The PDK used here is IHP SG13G2 with a modified .lib file: the timing, capacitance and power values were changed, while the .lef, .gds and wire RC files are unchanged. All results below are for the modified .lib, and differ from what the original PDK gives.

`src/rtl/rv32_data_mem_controller.sv`:
```
`timescale 1ns/1ps
// rv32_data_mem_controller
//   Memory-stage data-bus master sitting directly behind the load/store unit.
//   Takes one memory_request_t at a time, drives a word-wide valid/ready bus,
//   and returns aligned, sign/zero-extended load data with request_done.
//   Misaligned accesses complete without touching the bus; bus stalls longer
//   than TIMEOUT_CYCLES abort with bus_fault so the pipeline never hangs.
//
// Ports
//   clk, rst          core clock, synchronous active-high reset
//   data_request      addr / op / store data from the LSU (sampled in IDLE only)
//   hold              downstream stall; keeps the completed result presented
//   request_done      access complete; load_data and flags valid this cycle
//   load_data         extended load result (0 for stores and faults)
//   misaligned        with request_done: not naturally aligned, nothing issued
//   bus_fault         with request_done: timeout abort
//   bus_valid/ready   request handshake
//   bus_we, bus_addr, bus_be, bus_wdata   request payload
//   bus_rvalid, bus_rdata                 read response
//   dbg_state         current FSM state (0 IDLE, 1 REQ, 2 RESP, 3 DONE)
//
// Handshake: a request is transferred on a rising edge where bus_valid and
// bus_ready are both 1. While bus_valid=1 and bus_ready=0 every request field
// holds steady. bus_valid never drops without a transfer, except on timeout
// abort or reset. Read data is taken only in RESP, on the first edge with
// bus_rvalid=1; rvalid at any other time is ignored.

package rv32_dmem_pkg;
  typedef enum logic [3:0] {
    MEM_NOP, MEM_LB, MEM_LH, MEM_LW, MEM_LBU, MEM_LHU, MEM_SB, MEM_SH, MEM_SW
  } mem_op;

  typedef struct packed {
    logic [31:0] addr;
    mem_op       op;
    logic [31:0] data;
  } memory_request_t;
endpackage

module rv32_data_mem_controller
  import rv32_dmem_pkg::*;
#(
  parameter int TIMEOUT_CYCLES = 255
) (
  input  logic            clk,
  input  logic            rst,
  input  memory_request_t data_request,
  input  logic            hold,
  output logic            request_done,
  output logic [31:0]     load_data,
  output logic            misaligned,
  output logic            bus_fault,
  output logic            bus_valid,
  input  logic            bus_ready,
  output logic            bus_we,
  output logic [31:0]     bus_addr,
  output logic [3:0]      bus_be,
  output logic [31:0]     bus_wdata,
  input  logic            bus_rvalid,
  input  logic [31:0]     bus_rdata,
  output logic [1:0]      dbg_state
);

  localparam int CNT_W = $clog2(TIMEOUT_CYCLES + 1);

  typedef enum logic [1:0] {S_IDLE, S_REQ, S_RESP, S_DONE} state_e;

  state_e             state_q, state_d;
  mem_op              op_q, op_d;
  logic [1:0]         addr_lo_q, addr_lo_d;
  logic [CNT_W-1:0]   cnt_q, cnt_d;
  logic               request_done_q, request_done_d;
  logic [31:0]        load_data_q, load_data_d;
  logic               misaligned_q, misaligned_d;
  logic               bus_fault_q, bus_fault_d;
  logic               bus_valid_q, bus_valid_d;
  logic               bus_we_q, bus_we_d;
  logic [31:0]        bus_addr_q, bus_addr_d;
  logic [3:0]         bus_be_q, bus_be_d;
  logic [31:0]        bus_wdata_q, bus_wdata_d;

  // Decode of the incoming request (only acted on in IDLE).
  logic        req_store;
  logic        req_misaligned;
  logic [3:0]  req_be;
  logic [31:0] req_wdata;

  always_comb begin
    req_store      = data_request.op inside {MEM_SB, MEM_SH, MEM_SW};
    req_misaligned = 1'b0;
    req_be         = 4'b0001 << data_request.addr[1:0];
    req_wdata      = {4{data_request.data[7:0]}};
    case (data_request.op)
      MEM_LH, MEM_LHU, MEM_SH: begin
        req_misaligned = data_request.addr[0];
        req_be         = data_request.addr[1] ? 4'b1100 : 4'b0011;
        req_wdata      = {2{data_request.data[15:0]}};
      end
      MEM_LW, MEM_SW: begin
        req_misaligned = |data_request.addr[1:0];
        req_be         = 4'b1111;
        req_wdata      = data_request.data;
      end
      default: ;
    endcase
  end

  // Move the addressed byte/half down to bit 0, then extend by op.
  logic [31:0] lane;
  logic [31:0] load_ext;

  always_comb begin
    lane = bus_rdata >> {addr_lo_q, 3'b000};
    case (op_q)
      MEM_LB:  load_ext = {{24{lane[7]}}, lane[7:0]};
      MEM_LBU: load_ext = {24'h0, lane[7:0]};
      MEM_LH:  load_ext = {{16{lane[15]}}, lane[15:0]};
      MEM_LHU: load_ext = {16'h0, lane[15:0]};
      default: load_ext = lane;
    endcase
  end

  logic [CNT_W-1:0] cnt_inc;
  logic             cnt_expired;

  always_comb begin
    cnt_inc     = cnt_q + CNT_W'(1);
    cnt_expired = (cnt_inc == CNT_W'(TIMEOUT_CYCLES));

    state_d        = state_q;
    op_d           = op_q;
    addr_lo_d      = addr_lo_q;
    cnt_d          = cnt_q;
    request_done_d = request_done_q;
    load_data_d    = load_data_q;
    misaligned_d   = misaligned_q;
    bus_fault_d    = bus_fault_q;
    bus_valid_d    = bus_valid_q;
    bus_we_d       = bus_we_q;
    bus_addr_d     = bus_addr_q;
    bus_be_d       = bus_be_q;
    bus_wdata_d    = bus_wdata_q;

    case (state_q)
      S_IDLE: begin
        if (data_request.op != MEM_NOP) begin
          op_d      = data_request.op;
          addr_lo_d = data_request.addr[1:0];
          if (req_misaligned) begin
            state_d        = S_DONE;
            request_done_d = 1'b1;
            misaligned_d   = 1'b1;
            load_data_d    = 32'h0;
          end else begin
            state_d     = S_REQ;
            cnt_d       = '0;
            bus_valid_d = 1'b1;
            bus_we_d    = req_store;
            bus_addr_d  = {data_request.addr[31:2], 2'b00};
            bus_be_d    = req_be;
            bus_wdata_d = req_wdata;
          end
        end
      end

      S_REQ: begin
        if (bus_ready) begin
          bus_valid_d = 1'b0;
          if (bus_we_q) begin
            state_d        = S_DONE;
            request_done_d = 1'b1;
            load_data_d    = 32'h0;
          end else begin
            state_d = S_RESP;
            cnt_d   = '0;
          end
        end else if (cnt_expired) begin
          state_d        = S_DONE;
          bus_valid_d    = 1'b0;
          request_done_d = 1'b1;
          bus_fault_d    = 1'b1;
          load_data_d    = 32'h0;
        end else begin
          cnt_d = cnt_inc;
        end
      end

      S_RESP: begin
        if (bus_rvalid) begin
          state_d        = S_DONE;
          request_done_d = 1'b1;
          load_data_d    = load_ext;
        end else if (cnt_expired) begin
          state_d        = S_DONE;
          request_done_d = 1'b1;
          bus_fault_d    = 1'b1;
          load_data_d    = 32'h0;
        end else begin
          cnt_d = cnt_inc;
        end
      end

      S_DONE: begin
        // Result stays presented while the pipeline is held; never reissued.
        if (!hold) begin
          state_d        = S_IDLE;
          request_done_d = 1'b0;
          misaligned_d   = 1'b0;
          bus_fault_d    = 1'b0;
          load_data_d    = 32'h0;
        end
      end

      default: state_d = S_IDLE;
    endcase
  end

  always_ff @(posedge clk) begin
    if (rst) begin
      state_q        <= S_IDLE;
      op_q           <= MEM_NOP;
      addr_lo_q      <= 2'b00;
      cnt_q          <= '0;
      request_done_q <= 1'b0;
      load_data_q    <= 32'h0;
      misaligned_q   <= 1'b0;
      bus_fault_q    <= 1'b0;
      bus_valid_q    <= 1'b0;
      bus_we_q       <= 1'b0;
      bus_addr_q     <= 32'h0;
      bus_be_q       <= 4'h0;
      bus_wdata_q    <= 32'h0;
    end else begin
      state_q        <= state_d;
      op_q           <= op_d;
      addr_lo_q      <= addr_lo_d;
      cnt_q          <= cnt_d;
      request_done_q <= request_done_d;
      load_data_q    <= load_data_d;
      misaligned_q   <= misaligned_d;
      bus_fault_q    <= bus_fault_d;
      bus_valid_q    <= bus_valid_d;
      bus_we_q       <= bus_we_d;
      bus_addr_q     <= bus_addr_d;
      bus_be_q       <= bus_be_d;
      bus_wdata_q    <= bus_wdata_d;
    end
  end

  assign request_done = request_done_q;
  assign load_data    = load_data_q;
  assign misaligned   = misaligned_q;
  assign bus_fault    = bus_fault_q;
  assign bus_valid    = bus_valid_q;
  assign bus_we       = bus_we_q;
  assign bus_addr     = bus_addr_q;
  assign bus_be       = bus_be_q;
  assign bus_wdata    = bus_wdata_q;
  assign dbg_state    = state_q;

endmodule

```
`config.mk`:
```
export PLATFORM = ihp-sg13g2
export DESIGN_NAME = rv32_data_mem_controller
export DESIGN_NICKNAME = d
export VERILOG_FILES = /design/src/rtl/rv32_data_mem_controller.sv
export SDC_FILE = /design/constraint.sdc
export NUM_CORES = 1
export LEC_CHECK = 0
export ABC_AREA = 1
export ABC_CLOCK_PERIOD_IN_PS = 2120
export BUFFER_PORTS_ARGS = -buffer_cell sg13g2_buf_4
export CORE_MARGIN = 24
export CORE_UTILIZATION = 40
export CTS_BUF_LIST = sg13g2_buf_4
export DETAILED_ROUTE_END_ITERATION = 7
export LIB_FILES = /design/modified/sg13g2_stdcell_typ_1p20V_25C.lib
export PLACE_DENSITY = 0.67
export SLEW_MARGIN = 30
export SYNTH_ARGS = -nofsm -noshare
export SYNTH_HDL_FRONTEND = slang
export SYNTH_SLANG_ARGS = --single-unit
```
`constraint.sdc`:
```
create_clock -name clk -period 2.12 [get_ports clk]
set_input_delay 0.424 -clock clk [delete_from_list [all_inputs] [get_ports clk]]
set_output_delay 0.424 -clock clk [all_outputs]
set_load 0.02 [all_outputs]
```
`ihp-sg13g2_excerpts/config.mk`:
```
# Some lines of ihp-sg13g2/config.mk
# The design's config.mk overrides what is set with ?=.
export DONT_USE_CELLS += \
sg13g2_lgcp_1 \
sg13g2_sighold \
sg13g2_slgcp_1 \
sg13g2_dfrbp_2
export MIN_ROUTING_LAYER    ?= Metal2
export MAX_ROUTING_LAYER    ?= Metal5
```
`ihp-sg13g2_excerpts/tech.lef`:
```
# Some lines of ihp-sg13g2/lef/sg13g2_tech.lef
LAYER Metal1
  TYPE ROUTING ;
  DIRECTION HORIZONTAL ;
  PITCH 0.42 ;
  WIDTH 0.16 ;
END Metal1
LAYER Metal2
  TYPE ROUTING ;
  DIRECTION VERTICAL ;
  PITCH 0.48 ;
  WIDTH 0.20 ;
END Metal2
LAYER Metal3
  TYPE ROUTING ;
  DIRECTION HORIZONTAL ;
  PITCH 0.42 ;
  WIDTH 0.20 ;
END Metal3
LAYER Metal4
  TYPE ROUTING ;
  DIRECTION VERTICAL ;
  PITCH 0.48 ;
  WIDTH 0.20 ;
END Metal4
LAYER Metal5
  TYPE ROUTING ;
  DIRECTION HORIZONTAL ;
  PITCH 0.42 ;
  WIDTH 0.20 ;
END Metal5
# Some lines of ihp-sg13g2/lef/sg13g2_stdcell.lef
SITE CoreSite
  CLASS CORE ;
  SIZE 0.48 BY 3.78 ;
END CoreSite
```
`ihp-sg13g2_excerpts/setRC.tcl`:
```
# Some lines of ihp-sg13g2/setRC.tcl
# Resistance in kohm and capacitance in pF, per um of wire. Final timing uses extracted values instead.
set_layer_rc -layer Metal2 -resistance 2.53519E-03 -capacitance 1.69121E-04
set_layer_rc -layer Metal3 -resistance 1.54329E-03 -capacitance 1.82832E-04
set_layer_rc -layer Metal4 -resistance 6.31424E-04 -capacitance 1.66454E-04
set_layer_rc -layer Metal5 -resistance 6.84051E-04 -capacitance 8.57431E-05
set_wire_rc -signal -resistance 2.07259E-03 -capacitance 1.73072E-04
set_wire_rc -clock -resistance 2.48603E-03 -capacitance 1.44812E-04
```
`ihp-sg13g2_excerpts/modified/cells.lib`:
```
/* Modified .lib (not the original IHP SG13G2 values) */
/* Excerpt of the modified library that the flow read. It holds, for a selection of cell families,
   the type with the most instances after synthesis of run 1. It also covers part of the worst setup
   path after synthesis of run 1. Some of that path's arcs have their delay table, with only the
   index points near the path's slews and loads. Further tables are examples, with their first few
   index points only. Everything else is left out. */
/* /design/modified/sg13g2_stdcell_typ_1p20V_25C.lib (modified) */
library (sg13g2_stdcell_typ_1p20V_25C) {
  delay_model : table_lookup;
  capacitive_load_unit (1,pf);
  leakage_power_unit : "1pW";
  time_unit : "1ns";
  voltage_unit : "1V";
  input_threshold_pct_fall : 50;
  input_threshold_pct_rise : 50;
  nom_voltage : 1.2;
  output_threshold_pct_fall : 50;
  output_threshold_pct_rise : 50;
  slew_lower_threshold_pct_fall : 20;
  slew_lower_threshold_pct_rise : 20;
  slew_upper_threshold_pct_fall : 80;
  slew_upper_threshold_pct_rise : 80;
  power_lut_template (POWER_7x7ds1) {
    variable_1 : input_transition_time;
    variable_2 : total_output_net_capacitance;
  }
  lu_table_template (TIMING_DELAY_7x7ds1) {
    variable_1 : input_net_transition;
    variable_2 : total_output_net_capacitance;
  }
  power_lut_template (passive_POWER_7x1ds1) {
    variable_1 : input_transition_time;
  }
  cell (sg13g2_a21oi_1) {
    area : 9.072;
    cell_leakage_power : 123.635;
    pin (Y) {
      direction : "output";
      function : "!((A1*A2)+B1)";
      timing () {
        related_pin : "A1";
        timing_sense : negative_unate;
        timing_type : combinational;
        cell_rise (TIMING_DELAY_7x7ds1) {
          index_1 ("0.0186, 0.0966, 0.174");
          index_2 ("0.001, 0.0234, 0.039");
          values ( \
            "0.0675507, 0.257332, 0.38698", \
            "0.104613, 0.304073, 0.434331", \
            "0.124901, 0.343371, 0.475286" \
          );
        }
      }
    }
    pin (A1) {
      direction : "input";
      capacitance : 0.00379754;
    }
    pin (A2) {
      direction : "input";
      capacitance : 0.00384236;
    }
    pin (B1) {
      direction : "input";
      capacitance : 0.00362665;
    }
  }
  cell (sg13g2_buf_1) {
    area : 7.2576;
    cell_leakage_power : 99.2853;
    pin (X) {
      direction : "output";
      function : "A";
    }
    pin (A) {
      direction : "input";
      capacitance : 0.00217285;
    }
  }
  cell (sg13g2_buf_2) {
    area : 9.072;
    pin (X) {
      direction : "output";
      function : "A";
      timing () {
        related_pin : "A";
        timing_sense : positive_unate;
        timing_type : combinational;
        cell_fall (TIMING_DELAY_7x7ds1) {
          index_1 ("0.0186, 0.0966");
          index_2 ("0.001, 0.0468");
          values ( \
            "0.0555534, 0.111537", \
            "0.0885691, 0.145736" \
          );
        }
      }
    }
    pin (A) {
      direction : "input";
      capacitance : 0.00251449;
    }
  }
  cell (sg13g2_dfrbpq_1) {
    area : 48.9888;
    cell_leakage_power : 316.52;
    pin (Q) {
      direction : "output";
      function : "IQ";
      timing () {
        related_pin : "CLK";
        timing_sense : non_unate;
        timing_type : rising_edge;
        cell_rise (TIMING_DELAY_7x7ds1) {
          index_1 ("0.0186, 0.0966, 0.174");
          index_2 ("0.001, 0.0234");
          values ( \
            "0.156312, 0.221556", \
            "0.193883, 0.259702", \
            "0.219552, 0.28525" \
          );
        }
      }
    }
    pin (CLK) {
      direction : "input";
      capacitance : 0.00268659;
      internal_power () {
        rise_power (passive_POWER_7x1ds1) {
          index_1 ("0.0186, 0.0966");
          values ( \
            "0.0079537, 0.00767556" \
          );
        }
      }
    }
    pin (D) {
      direction : "input";
      capacitance : 0.00137703;
    }
    pin (RESET_B) {
      direction : "input";
      capacitance : 0.00493406;
    }
    ff (IQ,IQN) {
      clear : "RESET_B'";
      clocked_on : "CLK";
      next_state : "D";
    }
  }
  cell (sg13g2_inv_1) {
    area : 5.4432;
    cell_leakage_power : 55.4428;
    pin (Y) {
      direction : "output";
      function : "!(A)";
      timing () {
        related_pin : "A";
        timing_sense : negative_unate;
        timing_type : combinational;
        cell_fall (TIMING_DELAY_7x7ds1) {
          index_1 ("0.0186, 0.0966");
          index_2 ("0.001, 0.0234, 0.039");
          values ( \
            "0.019685, 0.0714267, 0.105542", \
            "0.0392874, 0.116671, 0.153927" \
          );
        }
      }
    }
    pin (A) {
      direction : "input";
      capacitance : 0.00278143;
    }
  }
  cell (sg13g2_nand2_1) {
    area : 7.2576;
    cell_leakage_power : 92.62;
    pin (Y) {
      direction : "output";
      function : "!(A*B)";
      timing () {
        related_pin : "B";
        timing_sense : negative_unate;
        timing_type : combinational;
        cell_fall (TIMING_DELAY_7x7ds1) {
          index_1 ("0.0186, 0.0966");
          index_2 ("0.001, 0.0234");
          values ( \
            "0.0368139, 0.134584", \
            "0.0626791, 0.173313" \
          );
        }
      }
      internal_power () {
        related_pin : "B";
        rise_power (POWER_7x7ds1) {
          index_1 ("0.0186, 0.0966");
          index_2 ("0.001, 0.0234, 0.039");
          values ( \
            "0.00122762, 0.00132047, 0.00130493", \
            "0.00113161, 0.0012348, 0.00123807" \
          );
        }
      }
    }
    pin (A) {
      direction : "input";
      capacitance : 0.00277049;
    }
    pin (B) {
      direction : "input";
      capacitance : 0.002859;
    }
  }
  cell (sg13g2_nand2_2) {
    area : 10.8864;
    pin (Y) {
      direction : "output";
      function : "!(A*B)";
      timing () {
        related_pin : "A";
        timing_sense : negative_unate;
        timing_type : combinational;
        cell_rise (TIMING_DELAY_7x7ds1) {
          index_1 ("0.0186, 0.0966");
          index_2 ("0.001, 0.0468, 0.078");
          values ( \
            "0.021467, 0.0910278, 0.136569", \
            "0.0409205, 0.13582, 0.182942" \
          );
        }
      }
    }
    pin (A) {
      direction : "input";
      capacitance : 0.00536796;
    }
    pin (B) {
      direction : "input";
      capacitance : 0.0054846;
    }
  }
  cell (sg13g2_nor2_1) {
    area : 7.2576;
    cell_leakage_power : 63.0219;
    pin (Y) {
      direction : "output";
      function : "!(A+B)";
    }
    pin (A) {
      direction : "input";
      capacitance : 0.00346638;
    }
    pin (B) {
      direction : "input";
      capacitance : 0.00332773;
    }
  }
  cell (sg13g2_nor2b_2) {
    area : 12.7008;
    pin (Y) {
      direction : "output";
      function : "!(A+!B_N)";
      timing () {
        related_pin : "B_N";
        timing_sense : positive_unate;
        timing_type : combinational;
        cell_rise (TIMING_DELAY_7x7ds1) {
          index_1 ("0.0186, 0.0966");
          index_2 ("0.001, 0.0468");
          values ( \
            "0.0816996, 0.222541", \
            "0.121247, 0.262212" \
          );
        }
      }
    }
    pin (A) {
      direction : "input";
      capacitance : 0.00646568;
    }
    pin (B_N) {
      direction : "input";
      capacitance : 0.00305574;
    }
  }
  cell (sg13g2_o21ai_1) {
    area : 9.072;
    cell_leakage_power : 77.2504;
    pin (Y) {
      direction : "output";
      function : "!((A1+A2)*B1)";
      timing () {
        related_pin : "A1";
        timing_sense : negative_unate;
        timing_type : combinational;
        cell_rise (TIMING_DELAY_7x7ds1) {
          index_1 ("0.0186, 0.0966");
          index_2 ("0.001, 0.0234");
          values ( \
            "0.0608258, 0.203501", \
            "0.086767, 0.232989" \
          );
        }
      }
      internal_power () {
        related_pin : "B1";
        rise_power (POWER_7x7ds1) {
          index_1 ("0.0186, 0.0966");
          index_2 ("0.001, 0.0234, 0.039");
          values ( \
            "0.00205411, 0.00267701, 0.00266777", \
            "0.00186809, 0.00239073, 0.002438" \
          );
        }
      }
    }
    pin (A1) {
      direction : "input";
      capacitance : 0.00488875;
    }
    pin (A2) {
      direction : "input";
      capacitance : 0.00484387;
    }
    pin (B1) {
      direction : "input";
      capacitance : 0.00465396;
    }
  }
  cell (sg13g2_or2_1) {
    area : 9.072;
    cell_leakage_power : 102.257;
    pin (X) {
      direction : "output";
      function : "(A+B)";
      timing () {
        related_pin : "A";
        timing_sense : positive_unate;
        timing_type : combinational;
        cell_rise (TIMING_DELAY_7x7ds1) {
          index_1 ("0.0186, 0.0966");
          index_2 ("0.001, 0.0234, 0.039");
          values ( \
            "0.0800407, 0.173724, 0.235399", \
            "0.132813, 0.22724, 0.28899" \
          );
        }
      }
    }
    pin (A) {
      direction : "input";
      capacitance : 0.00269094;
    }
    pin (B) {
      direction : "input";
      capacitance : 0.00250386;
    }
  }
  cell (sg13g2_tiehi) {
    area : 7.2576;
    cell_leakage_power : 34.259;
    pin (L_HI) {
      direction : "output";
      function : "1";
    }
  }
  cell (sg13g2_xnor2_1) {
    area : 14.5152;
    cell_leakage_power : 144.128;
    pin (Y) {
      direction : "output";
      function : "!(A^B)";
      timing () {
        related_pin : "A";
        timing_sense : non_unate;
        timing_type : combinational;
        cell_rise (TIMING_DELAY_7x7ds1) {
          index_1 ("0.0186, 0.0966, 0.174");
          index_2 ("0.001, 0.0234, 0.039");
          values ( \
            "0.070171, 0.240475, 0.356488", \
            "0.1057, 0.281972, 0.398454", \
            "0.127771, 0.317813, 0.435301" \
          );
        }
      }
    }
    pin (A) {
      direction : "input";
      capacitance : 0.00820781;
    }
    pin (B) {
      direction : "input";
      capacitance : 0.00742893;
    }
  }
}
```
Results with the modified .lib:
# The excerpt's cells in the synthesized netlist of run 1
# synth_cells_by_type
cell	count	area_um2
nand2_1	224	1625.7
nor2_1	150	1088.6
o21ai_1	132	1197.5
dfrbpq_1	119	5829.7
inv_1	72	391.9
nand2_2	33	359.3
buf_1	31	225.0
buf_2	19	172.4
nor2b_2	17	215.9
a21oi_1	6	54.4
xnor2_1	2	29.0
or2_1	1	9.1
tiehi	1	7.3
types not in the excerpt (16)	195	2037.4
total	1002	13243.2

# Slew, load and delay along the worst setup path after synthesis of run 1
# Ideal clock, no wire load.
# synth_path_start
kind	input to register
port_arrival_ns	0.4240
# synth_path_arcs
cell	pins	edge_in_out	input_transition_ns	fanout	load_pF	arc_delay_ns
inv_4	A->Y	fall->rise	0.0000	3	0.0108	0.0196
nand2_1	A->Y	rise->fall	0.0153	2	0.0073	0.0582
nand2_1	A->Y	fall->rise	0.0551	1	0.0031	0.0415
nor2b_2	B_N->Y	rise->rise	0.0320	1	0.0037	0.0968
buf_4	A->X	rise->rise	0.0389	10	0.0287	0.0950
inv_1	A->Y	rise->fall	0.0420	1	0.0053	0.0369
nand2_2	A->Y	fall->rise	0.0268	2	0.0060	0.0313
nand2_1	B->Y	rise->fall	0.0276	2	0.0055	0.0596
nand2_1	A->Y	fall->rise	0.0474	1	0.0028	0.0381
nand2_1	A->Y	rise->fall	0.0352	1	0.0034	0.0478
buf_4	A->X	fall->fall	0.0410	6	0.0175	0.0771
buf_2	A->X	fall->fall	0.0265	10	0.0273	0.0911
nand2_1	A->Y	fall->rise	0.0491	1	0.0026	0.0380
nor2b_1	B_N->Y	rise->rise	0.0412	1	0.0034	0.0996
nor2b_1	A->Y	rise->fall	0.0509	1	0.0014	0.0330
# synth_path_end
arrival_time_ns	1.2876
t_required_ns	2.0017
slack_ns	0.7142

Results with the modified .lib:
==> impl_metrics.csv, run 1 <==
group,metric,value,unit
status,outcome,"complete, but fails checks",
status,violations,"fanout limit",
timing,fin_crit_sh,86.4,%
timing,finalWorstSetupSlack,0.288,ns
critical_path,required,2.34,ns
timing,rsz0062_at_grt,"false",
critical_path,endpoint_kind,"flip-flop",
global_routing,overflow,0,
timing,hold_viol,0,
hold_path,hp-class,"in -> reg",
power,power.density,311,nW/um^2
logic_synthesis,synth_top_area_cell,"dfrbpq_1",
global_routing,grt_max_degree,17,
floorplanning,die_area,52900,sq um
logic_synthesis,post_synth_instance_area,13200,sq um
logic_synthesis,avgSynthCellArea,13.2,sq um
job,maxCapViolations,0,
layout,n_antenna_cell,0,
floorplanning,row_count,47,
critical_path,crit_fanout,8,
logic_synthesis,yosysTopAreaCellShare,44.0,%
floorplanning,die_width,230,um
timing,finalCriticalPeriod,1.83,ns
clock_tree,clk_pin_slew,0.04,ns
layout,syn_to_final_growth,34.1,%
clock_tree,cts_made_buffers,49,
critical_path,crit_type,"reg -> reg",
clock_tree,cts_hold_buf,0,
clock_tree,cts.sink_count,119,
floorplanning,n_tap_cell,0,
critical_path,critPathLaunchType,"flip-flop",
logic_synthesis,synth-seq-cells,119,
drt,ant_nets,0,
layout,instances_no_fill,1404,
timing,fin_worst_skew,0.00981,ns
clock_tree,cts_post_setup_buffers_inserted,0,
global_routing,grt_first_pass_wirelength,50100,um
layout,design_area,17800,sq um
clock_tree,cts_resized,0,
logic_synthesis,ys_types,29,
clock_tree,root_buffer,"buf_4",
power,peakVddDrop,6970,uV
clock_tree,htree_levels,5,
global_routing,grt_pass1_vias,7398,
clock_tree,cts_tree,"done",
power,p_leak,0.651,uW
logic_synthesis,yosysMostFrequentCell,"nand2_1",
timing,maxSlewViolCount,0,
timing,whs,0.246,ns
placed_design,portBuffers,209,
global_routing,antenna_found_initial,0,
drt,wire_per_inst,23.8,um
drt,dr.pass1.iters,4,
timing,tightest_slew,0.403,ns
global_routing,track_usage,8.40,%
floorplanning,pin_count,212,
drt,via_per_inst,5.03,
floorplanning,die_h,230,um
layout,drive_gt1_share,23.3,%
placed_design,place_ws,0.274,ns
clock_tree,insertion_delay,0.34,ns
logic_synthesis,ys_warn_count,1,
timing,finalSetupTns,0,ns
timing,fmax,0.546,GHz
logic_synthesis,synth.area.top_cells,"dfrbpq_1, nand2_1, o21ai_1, nor2_1, nand3_1",
placed_design,routabilityCongestion,0.575,
placed_design,postPlaceCellArea,17000,sq um
floorplanning,core-area,32300,sq um
logic_synthesis,yosys-top-cells-count,"nand2_1, nor2_1, o21ai_1",
drt,drc_errors,0,
logic_synthesis,postSynthCellCount,1002,
timing,setup_viol,0,
timing,relSlewSlack,83.9,%
layout,fin_nets,1502,
drt,vias,7060,
clock_tree,clockBufferDepth,3,
critical_path,cp_data_arrival_time,2.05,ns
drt,wl,33500,um
timing,drv_fanout,1,
floorplanning,start_util,41.0,%
placed_design,dp.cells,1346,
logic_synthesis,synth_flop_cell,"dfrbpq_1",
logic_synthesis,ys_seq_area_share,44.0,%
drt,drt_iter0_drc,261,
placed_design,hpwl,27500,um
worst max-delay path, stage by stage (launching register included):
cell and delay (ns):
dfrbpq_1 0.23, nand2_1 0.13, nor2_2 0.14, nand3_1 0.15, nand2_2 0.07, nand2_2 0.10
buf_1 0.16, nand3_1 0.06, nand2_1 0.16, buf_4 0.14, buf_1 0.14, nand2_1 0.07
nand2_1 0.06, nor2b_1 0.07, nor2b_1 0.04
layout by cell type (no fill, tap or decap), drive strengths merged, types with 4 or more instances in the layout:
master,count
buf,345
nand3,62
nor2,155
nor3,9
a21oi,6
inv,86
o21ai,132
dfrbpq,119
nand2b,24
nand2,257
nor2b,69
a22oi,4
nand4,7
tiehi,119
area by class of cell:
class / instances / area, sq um
clock buffers: 49 / 711
clock inverters: 9 / 49.0
fillers: 1945 / 14600
inverters: 77 / 439
multi-input cells: 733 / 6160
flip-flops and latches: 119 / 5830
tie cells: 121 / 878
repair buffers: 296 / 3700
per-stage QoR:
stage	utilization, %	power, uW
3_5_place_dp	52.6	4340
6_report	55.0	5520
5_1_grt	55.0	5880
4_1_cts	55.0	5560
2_1_floorplan	-	3720
3_3_place_gp	52.6	4320
registers in the layout (all words and copies together) (netlist names):
| register | count |
|---|---|
| request_done | 1 |
| op_q | 4 |
| bus_we | 1 |
| cnt_q | 8 |
| bus_fault | 1 |
| dbg_state | 2 |
| misaligned | 1 |
| bus_valid | 1 |
| load_data | 32 |
| bus_addr | 30 |
| addr_lo_q | 2 |
| bus_be | 4 |
| bus_wdata | 32 |
final timing paths:
check | from | to | slack, ns | depth (start not counted)
hold / removal | rst | bus_be[1] | 0.25 | 2
setup / recovery | cnt_q[2] | load_data[2] | 0.29 | 14
hold reg to reg | bus_valid | bus_valid | 0.32 | 2
setup reg to reg | cnt_q[2] | load_data[2] | 0.29 | 14
cells by family after synthesis:
family	synth area share, %
DFF	44.0
AOI/OAI and AO/OA	9.88
and+or+nand+nor	36.2
xor gates and xnor gates	0.438
other	0.110
buffers and inverters	9.37
metal layers:
metal,up-vias,wire length [um],GRT usage [%]
Metal5,-,0,0
Metal4,0,424,0
Metal2,3064,17000,19.7
Metal3,86,16100,14.4
Metal1,3910,-,-
where the power goes:
part	internal, uW	switching (uW)
Combinational	550	1120
Clock	556	644
Sequential	2490	150
No activity file was read; power rests on OpenSTA's default activity.
==> run 2, diff against run 1 <==
Settings changed: ABC_CLOCK_PERIOD_IN_PS 2120 to 2050, CORE_UTILIZATION 40 to 50, PLACE_DENSITY 0.67 to 0.8.
Clock period 2.12 ns to 2.05 ns, I/O delays scaled along.
Results with the modified .lib:
==> run 2 against run 1 <==
Compared with the run above: the run still ends with fanout limit unresolved; worst hold slack got worse by 0.023 ns; total power grew 2.4%; count of clock-buffer cells in the layout did not move; die area shrank 16%; cell count rose by 0.14%; clock power is essentially flat; register-to-register slack worse by 0.02 ns; first-iteration DRC count rose by 40%; sequential power grew 4%; utilization is 14 points higher; critical path depth down 1; critical path type unchanged; critical endpoint is now load_data[3]; largest cell class unchanged; largest power group unchanged; highest routed layer unchanged.
==> impl_metrics.csv, run 2 (synthesis gave the netlist of run 1 again) <==
group,metric,value,unit
floorplanning,pin_count,212,
clock_tree,cts_post_setup_buffers_inserted,0,
status,outcome,"complete, but fails checks",
floorplanning,n_tap_cell,0,
timing,tightest_slew,0.381,ns
clock_tree,htree_levels,5,
timing,fmax,0.562,GHz
floorplanning,row_count,42,
job,maxCapViolations,0,
critical_path,r2r-start,"cnt_q[0]",
clock_tree,cts_resized,0,
floorplanning,core-area,25800,sq um
clock_tree,root_buffer,"buf_4",
clock_tree,cts_made_buffers,49,
timing,hold_viol,0,
timing,finalWorstSetupSlack,0.272,ns
global_routing,grt_max_degree,17,
drt,wire_per_inst,22.5,um
layout,syn_to_final_growth,34.1,%
critical_path,crit_fanout,8,
clock_tree,clk_pin_slew,0.03,ns
hold_path,hold_end,"bus_be[2]",
critical_path,crit_type,"reg -> reg",
status,violations,"fanout limit",
timing,finalCriticalPeriod,1.78,ns
floorplanning,die_area,44400,sq um
global_routing,track_usage,9.39,%
power,peakVddDrop,7330,uV
timing,setup_viol,0,
drt,via_per_inst,5.09,
layout,fin_nets,1504,
clock_tree,cts.sink_count,119,
drt,drc_errors,0,
power,p_leak,0.422,uW
placed_design,portBuffers,209,
layout,drive_gt1_share,23.2,%
drt,drt_iter0_drc,366,
drt,dr.pass1.iters,5,
hold_path,hp-class,"in -> reg",
drt,ant_nets,0,
floorplanning,die_h,211,um
floorplanning,start_util,51.3,%
floorplanning,die_width,211,um
power,power,5650,uW
critical_path,required,2.28,ns
timing,drv_fanout,1,
hold_path,hp-start,"rst",
timing,rsz0062_at_grt,"false",
power,power.density,318,nW/um^2
critical_path,critPathLaunchType,"flip-flop",
global_routing,grt_first_pass_wirelength,48100,um
placed_design,routabilityCongestion,0.589,
layout,n_antenna_cell,0,
timing,fin_crit_sh,86.7,%
clock_tree,insertion_delay,0.35,ns
layout,final_cell_mix,"buf_4, nand2_1, nor2_1",
timing,relSlewSlack,84.8,%
layout,postLayoutCoreUtil,68.7,%
timing,finalSetupTns,0,ns
drt,vias,7159,
clock_tree,clockBufferDepth,3,
layout,final_common_cell,"buf_4",
clock_tree,cts_hold_buf,0,
global_routing,antenna_found_initial,0,
timing,whs,0.223,ns
clock_tree,cts_tree,"done",
timing,maxSlewViolCount,0,
placed_design,hpwl,26300,um
critical_path,cp_data_arrival_time,2.00,ns
placed_design,place_ws,0.211,ns
global_routing,overflow,0,
critical_path,endpoint_kind,"flip-flop",
hold_path,holdPathStages,2,
global_routing,grt_pass1_vias,7235,
timing,fin_worst_skew,0.0161,ns
critical_path,r2r_cells,13,
critical_path,reg2reg_setup_slack,0.27,ns
drt,wl,31700,um
critical_path,reg2reg_to,"load_data[3]",
-- run 2: changes by cell type in the layout (fill, tap and decap cells not counted) --
cell   before  now
buf_2       5    7
buf_1      79   82
buf_4     261  258
-- run 2: routing by layer --
layer	routed length, um	vias to the layer above	GRT usage (%)
Metal2	15900	3118	21.9
Metal1	-	3914	-
Metal4	692	0	0.128
Metal3	15100	127	16.1
Metal5	0	-	0
-- run 2: area by class of cell --
| cell class | count | area [sq um] |
|---|---|---|
| clock buffer | 49 | 711 |
| inverter | 77 | 439 |
| clock inverter | 9 | 49.0 |
| multi-input combinational | 733 | 6160 |
| timing repair buffer | 298 | 3690 |
| sequential | 119 | 5830 |
| fill | 1368 | 8080 |
| tie | 121 | 878 |
-- run 2: critical path, stage by stage (launching register included) --
cell,delay [ns]
dfrbpq_1,0.24
nand2_2,0.12
nor2_2,0.12
nand3_1,0.16
nand2_2,0.07
nand2_2,0.10
buf_1,0.15
nand3_1,0.06
nand2_1,0.22
buf_1,0.20
nand2_1,0.08
nand2_2,0.06
nor2b_2,0.05
nor2b_1,0.04
-- run 2: through the flow --
step / std cells / cell area (sq um)
final: 1406 / 17800
after global routing: 1406 / 17800
after CTS: 1406 / 17800
after detailed placement: 1348 / 17000
after global placement: 1348 / 17000
after floorplan: 1121 / 14100
-- run 2: how the worst max path moves through the flow --
stage                           from            end  cells after the start
finish                      cnt_q[0]   load_data[3]                     13
CTS                         cnt_q[0]   load_data[1]                     13
global route                cnt_q[0]   load_data[3]                     13
floorplan           data_request[35]  load_data[19]                     15
detailed placement  data_request[34]    bus_addr[2]                     13
global placement    data_request[34]   bus_addr[18]                     13
-- run 2: report_power, final --
| part | switching (uW) | total (uW) | internal (uW) |
|---|---|---|---|
| clock network | 637 | 1210 | 574 |
| logic | 1130 | 1700 | 563 |
| registers | 157 | 2740 | 2580 |
| total | 1930 | 5650 | 3720 |
